<file path="config.mk">
export PLATFORM = asap7
export DESIGN_NAME = rot_cmd_queue_flat
export DESIGN_NICKNAME = d
export VERILOG_FILES = /design/src/rtl/rot_pkg.sv /design/src/rtl/rot_cmd_queue_if.sv /design/src/rtl/rotator.sv /design/src/rtl/rot_cmd_queue.sv /design/src/flat_wrapper.sv
export SDC_FILE = /design/constraint.sdc
export NUM_CORES = 1
export LEC_CHECK = 0
export ABC_AREA = 1
export BUFFER_PORTS_ARGS = -buffer_cell BUFx4_ASAP7_75t_R
export CELL_PAD_IN_SITES_DETAIL_PLACEMENT = 1
export CELL_PAD_IN_SITES_GLOBAL_PLACEMENT = 1
export CORE_MARGIN = 2
export CORE_UTILIZATION = 53
export CORNER = BC
export DETAILED_ROUTE_END_ITERATION = 6
export MAX_ROUTING_LAYER = M5
export PLACE_DENSITY_LB_ADDON = 0.15
export REMOVE_ABC_BUFFERS = 1
export SLEW_MARGIN = 15
export SYNTH_ARGS = -nofsm -noshare
export SYNTH_HDL_FRONTEND = slang
export SYNTH_HIERARCHICAL = 1
export SYNTH_MINIMUM_KEEP_SIZE = 0
export SYNTH_SLANG_ARGS = --single-unit
export TNS_END_PERCENT = 50
</file>
<file path="constraint.sdc">
# times in ps, capacitances in fF
create_clock -name clk -period 557 [get_ports clk]
set_input_delay 111.4 -clock clk [delete_from_list [all_inputs] [get_ports clk]]
set_output_delay 111.4 -clock clk [all_outputs]
set_load 5 [all_outputs]
</file>
<file path="src/rtl/rot_pkg.sv">
// Shared types for the rotate-command queue.
// One FIFO entry holds a complete rotate command.
package rot_pkg;

    localparam int ROT_W   = 16;
    localparam int SHIFT_W = 4;

    typedef struct packed {
        logic               lr;
        logic [SHIFT_W-1:0] shift;
        logic [ROT_W-1:0]   data;
    } rot_cmd_t;

endpackage

</file>
<file path="src/rtl/rot_cmd_queue_if.sv">
// Command-in / result-out handshake bundle for rot_cmd_queue.
// The master is the producer/consumer side, the slave is the queue.
interface rot_cmd_queue_if #(
    parameter int LVL_W = 3
);

    logic                              in_valid;
    logic                              in_ready;
    logic [rot_pkg::ROT_W-1:0]         in_data;
    logic [rot_pkg::SHIFT_W-1:0]       in_shift;
    logic                              in_lr;
    logic                              out_valid;
    logic                              out_ready;
    logic [rot_pkg::ROT_W-1:0]         out_data;
    logic [LVL_W-1:0]                  level;

    modport master (
        output in_valid, in_data, in_shift, in_lr, out_ready,
        input  in_ready, out_valid, out_data, level
    );

    modport slave (
        input  in_valid, in_data, in_shift, in_lr, out_ready,
        output in_ready, out_valid, out_data, level
    );

endinterface

</file>
<file path="src/rtl/rotator.sv">
// Combinational 16-bit barrel rotator.
// lr=1 rotates right, lr=0 rotates left, by shift positions.
module rotator (
    input  logic [3:0]  shift,
    input  logic        lr,
    input  logic [15:0] in,
    output logic [15:0] out
);

    // 4-bit index arithmetic wraps modulo 16, which is the rotation
    always_comb begin
        out = '0;
        for (int i = 0; i < 16; i++) begin
            if (lr) begin
                out[i] = in[4'(i) + shift];
            end else begin
                out[i] = in[4'(i) - shift];
            end
        end
    end

endmodule

</file>
<file path="src/rtl/rot_cmd_queue.sv">
// Buffered rotate-command front end: FIFO, rotator, registered output.
// Capacity is DEPTH queued commands plus one held result.
module rot_cmd_queue
    import rot_pkg::*;
#(
    parameter int DEPTH = 4,
    parameter int LVL_W = 3
) (
    input logic       clk,
    input logic       reset,
    rot_cmd_queue_if.slave bus
);

    localparam int PTR_W = $clog2(DEPTH);

    rot_cmd_t             mem [DEPTH];
    rot_cmd_t             head;
    logic [PTR_W-1:0]     wr_ptr;
    logic [PTR_W-1:0]     rd_ptr;
    logic [LVL_W-1:0]     level;
    logic                 in_ready;
    logic                 out_valid;
    logic [ROT_W-1:0]     out_data;
    logic [ROT_W-1:0]     rot_out;
    logic                 push;
    logic                 load;

    assign in_ready = (level != LVL_W'(DEPTH));
    assign push     = bus.in_valid & in_ready;
    assign load     = (level != '0) & (~out_valid | bus.out_ready);
    assign head     = mem[rd_ptr];

    assign bus.in_ready  = in_ready;
    assign bus.out_valid = out_valid;
    assign bus.out_data  = out_data;
    assign bus.level     = level;

    rotator u_rot (
        .shift (head.shift),
        .lr    (head.lr),
        .in    (head.data),
        .out   (rot_out)
    );

    // Storage needs no reset; only pointers and level define contents
    always_ff @(posedge clk) begin
        if (push) begin
            mem[wr_ptr] <= '{
                lr:    bus.in_lr,
                shift: bus.in_shift,
                data:  bus.in_data
            };
        end
    end

    always_ff @(posedge clk or posedge reset) begin
        if (reset) begin
            wr_ptr <= '0;
            rd_ptr <= '0;
            level  <= '0;
        end else begin
            if (push) begin
                wr_ptr <= wr_ptr + PTR_W'(1);
            end
            if (load) begin
                rd_ptr <= rd_ptr + PTR_W'(1);
            end
            unique case ({push, load})
                2'b10:   level <= level + LVL_W'(1);
                2'b01:   level <= level - LVL_W'(1);
                default: level <= level;
            endcase
        end
    end

    always_ff @(posedge clk or posedge reset) begin
        if (reset) begin
            out_valid <= 1'b0;
            out_data  <= '0;
        end else if (load) begin
            out_valid <= 1'b1;
            out_data  <= rot_out;
        end else if (bus.out_ready) begin
            out_valid <= 1'b0;
        end
    end

endmodule
</file>
<file path="src/flat_wrapper.sv">
// flat-port wrapper written by rule: the top's interface ports become plain ports
module rot_cmd_queue_flat import rot_pkg::*;
#(
    parameter int DEPTH = 4,
    parameter int LVL_W = 3
)
  (clk, reset, bus_in_valid, bus_in_data, bus_in_shift, bus_in_lr, bus_out_ready, bus_in_ready, bus_out_valid, bus_out_data, bus_level);
  rot_cmd_queue_if #(.LVL_W(LVL_W)) bus_i ();
  input logic clk;
  input logic reset;
  input wire logic [$bits(bus_i.in_valid)-1:0] bus_in_valid;
  input wire logic [$bits(bus_i.in_data)-1:0] bus_in_data;
  input wire logic [$bits(bus_i.in_shift)-1:0] bus_in_shift;
  input wire logic [$bits(bus_i.in_lr)-1:0] bus_in_lr;
  input wire logic [$bits(bus_i.out_ready)-1:0] bus_out_ready;
  output wire logic [$bits(bus_i.in_ready)-1:0] bus_in_ready;
  output wire logic [$bits(bus_i.out_valid)-1:0] bus_out_valid;
  output wire logic [$bits(bus_i.out_data)-1:0] bus_out_data;
  output wire logic [$bits(bus_i.level)-1:0] bus_level;
  assign bus_i.in_valid = bus_in_valid;
  assign bus_i.in_data = bus_in_data;
  assign bus_i.in_shift = bus_in_shift;
  assign bus_i.in_lr = bus_in_lr;
  assign bus_i.out_ready = bus_out_ready;
  assign bus_in_ready = bus_i.in_ready;
  assign bus_out_valid = bus_i.out_valid;
  assign bus_out_data = bus_i.out_data;
  assign bus_level = bus_i.level;
  rot_cmd_queue #(.DEPTH(DEPTH), .LVL_W(LVL_W)) u_core (.clk(clk), .reset(reset), .bus(bus_i));
endmodule
</file>
==> results.sh, run 1 <==
export IMPL_post_cts_resized=0
export IMPL_tightestPinTransition_ps=242
export IMPL_drt_m2_wl_um=991
export IMPL_syn_inst=991
export IMPL_path_max_fanout=33
export IMPL_first_iter_violations=174
export IMPL_start_kind="flop"
export IMPL_skew_ps=4.67
export IMPL_synth_comb_area_leader="compound AO/OA/AOI/OAI gates"
export IMPL_maxCapViolCount=0
export IMPL_drive_gt1_share_pct=12.0
export IMPL_hold_violations=0
export IMPL_hold_path_class="flop to flop"
export IMPL_arrival_ps=461
export IMPL_cp_num_cells=12
export IMPL_routed_wl_um=2580
export IMPL_cts_max_level=3
export IMPL_die_w_um=18.9
export IMPL_dr_pass1_iters=4
export IMPL_drc=0
export IMPL_synth_warnings=34
export IMPL_vias=8618
export IMPL_grt_max_degree=76
export IMPL_m3_usage_pct=19.1
export IMPL_cp_endpoint="u_core/bus.out_data[1]$_DFFE_PP0P_"
export IMPL_ys_seq_area_share_pct=28.5
export IMPL_initial_utilization_pct=54.6
export IMPL_fp_row_count=54
export IMPL_synth_area_leaders="DFFHQNx1 (21%), OAI21x1 (20%), AO21x1 (11%), AOI21x1 (9.9%), NAND2x1 (8.9%)"
export IMPL_wl_m4_um=168
export IMPL_r2r_start="u_core/rd_ptr[1]$_DFFE_PP0P_"
export IMPL_grt_pass1_vias=8155
export IMPL_async_reset_ff_share_pct=22.2
export IMPL_layout_nets=1037
export IMPL_synthDistinctLibCells=26
export IMPL_synthAdderAreaFrac_pct=0
export IMPL_cp_cell_sequence="INVx1, BUFx3, AO21x1, AO21x1, NAND2x1, XOR2x2, OAI21x1, AOI21x1, OAI21x1, NAND2x1, OAI21x1, AO21x1"
export IMPL_grt_ovfl_total=0
export IMPL_holdWs_ps=43.0
export IMPL_wl_per_cell_um=2.30
export IMPL_io_buffer_count=45
export IMPL_clk_pin_slew_worst_paths_ps=26
export IMPL_syn_to_final_growth_pct=5.18
export IMPL_grt_usage_pct=11.4
export IMPL_synth_compound_area_share_pct=41.7
export IMPL_r2r_end="u_core/bus.out_data[1]$_DFFE_PP0P_"
export IMPL_core_um2=216
export IMPL_crit_family="compound AO/OA/AOI/OAI gates"
export IMPL_outcome="completed"
export IMPL_synthFlopType="DFFHQNx1"
export IMPL_place_inst=1109
export IMPL_viasPerCell=7.66
export IMPL_rrSetupSlack_ps=136
export IMPL_period_minus_slack_ps=421
export IMPL_path_class="flop to flop"
export IMPL_rsz0062_at_grt="false"
export IMPL_ant_nets=0
export IMPL_cts_root_buffer="BUFx4"
export IMPL_gp_congestion=0.645
export IMPL_cts_buffers=9
export IMPL_fin_cells=1125
export IMPL_fmax_ghz=2.37
export IMPL_setup_tns_ps=0
export IMPL_post_route_period_util_pct=75.6
export IMPL_num_antenna_cells=0
export IMPL_synth_xor_area_share_pct=2.32
export IMPL_die_h_um=18.9
export IMPL_finalMaxSlewViolations=0
export IMPL_required_ps=597
export IMPL_crit_buf_inv=2
export IMPL_synth_seq_cells=108
export IMPL_busiest_layer="M2"
export IMPL_io_pins=46
export IMPL_grt_pass1_wl_um=4120
export IMPL_cts_tree="built"
export IMPL_m4_usage_pct=1.89
export IMPL_wl_m3_um=1370
export IMPL_setup_viol=0
export IMPL_syn_area_per_cell_um2=0.119
export IMPL_cts_sinks=108
export IMPL_crit_slowest_cell="XOR2x2"
export IMPL_finalWorstSetupSlack_ps=136
export IMPL_die_area_um2=357
export IMPL_cp_end_kind="flop"
export IMPL_max_stage_delay_ps=78
export IMPL_yosys_area_share_simple_pct=17.9
export IMPL_slew_headroom_pct=24.4
export IMPL_yosys_area_top_type="DFFHQNx1"
export IMPL_cts_setup_buffers=0
export IMPL_synth_top_area_share_pct=20.8
export IMPL_dp_final_hpwl_um=1860
export IMPL_clock_latency_ps=54
export IMPL_hold_buffers=0
export IMPL_pre_cts_ws_ps=145
export IMPL_startpoint="u_core/rd_ptr[1]$_DFFE_PP0P_"
export IMPL_reg2reg_depth=12
export IMPL_synth_area_um2=118
export IMPL_use_m2_pct=19.4
export IMPL_cts_buffer_depth=2
==> layout by cell type (no fill, tap or decap), types with 4 or more instances in the layout <==
cell	count
INVx2	4
DFFASRHQNx1	24
NOR2x1	60
DFFHQNx1	84
NAND2x1	120
INVx1	99
OAI21x1	199
OR4x1	42
BUFx4	54
XOR2x2	16
OA21x2	17
AOI21x1	100
BUFx3	9
TIEHIx1	24
AO21x1	142
==> final cells by class <==
cell class                      count  area (um2)
Inverter                          107        4.93
Timing Repair Buffer               57        5.90
Fill cell                        1617        91.9
Tie cell                           24        1.05
Clock buffer                       10       0.991
Tap cell                          108        3.15
Sequential cell                   108        33.6
Clock inverter                      6        1.36
Multi-Input combinational cell    705        72.8
==> per-layer routing <==
metal  share of wire (%)  up-vias
M4                   6.5       40
M2                    38     4881
M1                     -     3361
M6                     0        0
M5                   1.9        0
M7                     0        -
M3                    53      336
==> state kept, by name (all words and copies together), names as in the netlist <==
signal / count
u_core/bus.out_valid: 1
u_core/bus.level: 3
u_core/rd_ptr: 2
u_core/bus.out_data: 16
u_core/mem: 84
u_core/wr_ptr: 2
==> worst min-delay path: stages, from the launching register on <==
cell and delay (ps):
DFFHQNx1 40, INVx1 7, OAI21x1 5, OAI21x1 5
==> cells in the mapped netlist, types with 15 or more instances <==
cell	n
DFFASRHQNx1	24
XOR2x2	16
NAND2x1	120
AO21x1	142
DFFHQNx1	84
BUFx2	45
AOI21x1	100
BUFx3	15
OR4x1	42
OA21x2	17
INVx1	99
NOR2x1	60
OAI21x1	199
==> cells by family (layout without fill, tap and decap cells) <==
kind of cell	Yosys count	count (layout)
AO/OA/AOI/OAI	458	458
AND/OR/NAND/NOR	230	230
buffers and inverters	177	180
flip-flops	108	108
XOR/XNOR	17	17
other	1	24
==> worst min path at each step <==
stage | endpoint | cells after the start | start | slack [ps]
after floorplan | u_core/mem[0][0]$_DFFE_PP_ | 3 | u_core/mem[0][0]$_DFFE_PP_ | 41
after global placement | u_core/mem[1][4]$_DFFE_PP_ | 3 | u_core/mem[1][4]$_DFFE_PP_ | 42
after detailed placement | u_core/mem[1][14]$_DFFE_PP_ | 3 | u_core/mem[1][14]$_DFFE_PP_ | 42
after CTS | u_core/mem[0][6]$_DFFE_PP_ | 3 | u_core/mem[0][6]$_DFFE_PP_ | 43
after global routing | u_core/mem[1][8]$_DFFE_PP_ | 3 | u_core/mem[1][8]$_DFFE_PP_ | 45
final | u_core/mem[0][11]$_DFFE_PP_ | 3 | u_core/mem[0][11]$_DFFE_PP_ | 43
==> per-stage QoR <==
step                      cell area (um2)  utilization, %
after CTS                             124            57.4
after detailed placement              121            56.3
after global placement                121            56.1
after global routing                  124            57.4
final                                 124            57.4
after floorplan                       112               -
Power of run 1 is left out: the tool's default activity adds up to more than one toggle a clock period on the data nets, which glitch-free logic cannot reach.
==> inputs of run 2 (changes only) <==
--- a/config.mk
+++ b/config.mk
@@ -10,7 +10,7 @@
 export CELL_PAD_IN_SITES_DETAIL_PLACEMENT = 1
 export CELL_PAD_IN_SITES_GLOBAL_PLACEMENT = 1
 export CORE_MARGIN = 2
-export CORE_UTILIZATION = 53
+export CORE_UTILIZATION = 44
 export CORNER = BC
 export DETAILED_ROUTE_END_ITERATION = 6
 export MAX_ROUTING_LAYER = M5
==> constraint.sdc (replaced) <==
# times in ps, capacitances in fF
create_clock -name clk -period 365 [get_ports clk]
set_input_delay 73 -clock clk [delete_from_list [all_inputs] [get_ports clk]]
set_output_delay 73 -clock clk [all_outputs]
set_load 5 [all_outputs]
==> run 2 against run 1 <==
Highest routed layer unchanged. Clock skew grew 1.1 ps. Wire length grew 7.6%. Clock-buffer cell count is 1 lower. Sequential share of layout area down 0.30 points. Worst setup slack worse by 130 ps. Critical path depth unchanged. Design area rose by 1.1%. Via count down 0.21%. Register-to-register slack worse by 130 ps. Non-clock buffer count is 12 higher. Global-route usage decreased by 0.78 points.
==> results.sh, run 2 (same netlist as run 1, synthesis figures left out) <==
export IMPL_outcome="completed"
export IMPL_hold_path_class="input pin to flop"
export IMPL_cts_sinks=108
export IMPL_dp_final_hpwl_um=2020
export IMPL_cts_root_buffer="BUFx4"
export IMPL_arrival_ps=405
export IMPL_io_buffer_count=45
export IMPL_cts_max_level=3
export IMPL_period_minus_slack_ps=356
export IMPL_layout_nets=1049
export IMPL_path_class="flop to flop"
export IMPL_vias=8600
export IMPL_layout_commonest_cell="OAI21x1"
export IMPL_fp_row_count=59
export IMPL_post_cts_resized=0
export IMPL_grt_pass1_wl_um=4330
export IMPL_finalCoreUtilization_pct=48.3
export IMPL_routed_wl_um=2780
export IMPL_clock_latency_ps=54
export IMPL_grt_ovfl_total=0
export IMPL_gp_congestion=0.620
export IMPL_die_h_um=20.4
export IMPL_start_kind="flop"
export IMPL_cts_tree="built"
export IMPL_post_route_period_util_pct=97.6
export IMPL_setup_viol=0
export IMPL_fill_cells=1822
export IMPL_mostFrequentLayoutCells="OAI21x1 (199), AO21x1 (142), NAND2x1 (120)"
export IMPL_skew_ps=5.73
export IMPL_syn_to_final_growth_pct=6.35
export IMPL_slew_headroom_pct=31.8
export IMPL_viasPerCell=7.50
export IMPL_top_register="u_core/mem"
export IMPL_required_ps=414
export IMPL_die_w_um=20.4
export IMPL_drive_gt1_share_pct=13.0
export IMPL_hold_buffers=0
export IMPL_maxCapViolCount=0
export IMPL_rsz0062_at_grt="false"
export IMPL_drc=0
export IMPL_cts_setup_buffers=0
export IMPL_first_iter_violations=118
export IMPL_grt_max_degree=51
export IMPL_grt_usage_pct=10.6
export IMPL_core_um2=259
export IMPL_cts_buffer_depth=2
export IMPL_fmax_ghz=2.81
export IMPL_hold_violations=0
export IMPL_reg_top3="u_core/mem x84, u_core/bus.out_data x16, u_core/bus.level x3"
export IMPL_num_antenna_cells=0
export IMPL_initial_utilization_pct=45.5
export IMPL_io_pins=46
export IMPL_grt_pass1_vias=8156
export IMPL_cts_buffers=9
export IMPL_dr_pass1_iters=6
export IMPL_finalMaxSlewViolations=0
export IMPL_wl_per_cell_um=2.42
export IMPL_path_max_fanout=37
export IMPL_die_area_um2=414
export IMPL_clk_pin_slew_worst_paths_ps=29
export IMPL_ant_nets=0
export IMPL_cp_end_kind="flop"
export IMPL_largest_register_ffs=84
export IMPL_tightestPinTransition_ps=218
## run 2: layout make-up
class                      instances  area, um2  area share [%]
clock inverter                     7       1.56            1.25
inverter                         107       4.93            3.94
tie                               24       1.05           0.839
tap                              118       3.44            2.75
sequential                       108       33.6            26.8
clock buffer                       9      0.919           0.734
multi-input combinational        705       72.8            58.2
timing repair buffer              69       6.87            5.49
## run 2: path summary, 6_finish.rpt
check	to	cells after the start	slack [ps]	startpoint
max	u_core/bus.out_data[4]$_DFFE_PP0P_	12	9	u_core/rd_ptr[1]$_DFFE_PP0P_
min reg2reg	u_core/mem[1][15]$_DFFE_PP_	3	43	u_core/mem[1][15]$_DFFE_PP_
min in group asynchronous	u_core/bus.out_data[4]$_DFFE_PP0P_	2	64	reset
min	u_core/mem[0][19]$_DFFE_PP_	3	41	bus_in_shift[3]
max reg2reg	u_core/bus.out_data[4]$_DFFE_PP0P_	12	9	u_core/rd_ptr[1]$_DFFE_PP0P_
max in group asynchronous	u_core/wr_ptr[1]$_DFFE_PP0P_	2	275	reset
## run 2: layer usage
| metal | GRT usage (%) | routed length (um) |
|---|---|---|
| M3 | 17.6 | 1450 |
| M5 | 1.46 | 50 |
| M7 | - | 0 |
| M6 | - | 0 |
| M4 | 1.60 | 136 |
| M2 | 18.5 | 1140 |
## run 2: worst max-delay path: stages (launching register included)
cell and delay [ps]:
DFFASRHQNx1 46, INVx1 35, AO21x1 27, AO21x1 19, NAND2x1 16, BUFx6f 28
XOR2x2 65, OAI21x1 26, AOI21x1 15, OAI21x1 9, NAND2x1 11, OAI21x1 9
AO21x1 17
## run 2: stage by stage
| step | hold slack (ps) | std cells | instance area, um2 | setup slack [ps] | setup TNS [ps] |
|---|---|---|---|---|---|
| finish | 40.8 | 1147 | 125 | 8.78 | 0 |
| global route | 38.3 | 1147 | 125 | 0.324 | 0 |
| CTS | 39.7 | 1147 | 125 | 19.2 | 0 |
| detailed placement | 42.6 | 1131 | 123 | 23.8 | 0 |
| global placement | 41.9 | 1131 | 123 | 25.9 | 0 |
| floorplan | 41.1 | 944 | 112 | -256 | -12247 |
Power of run 2 is left out for the same reason.
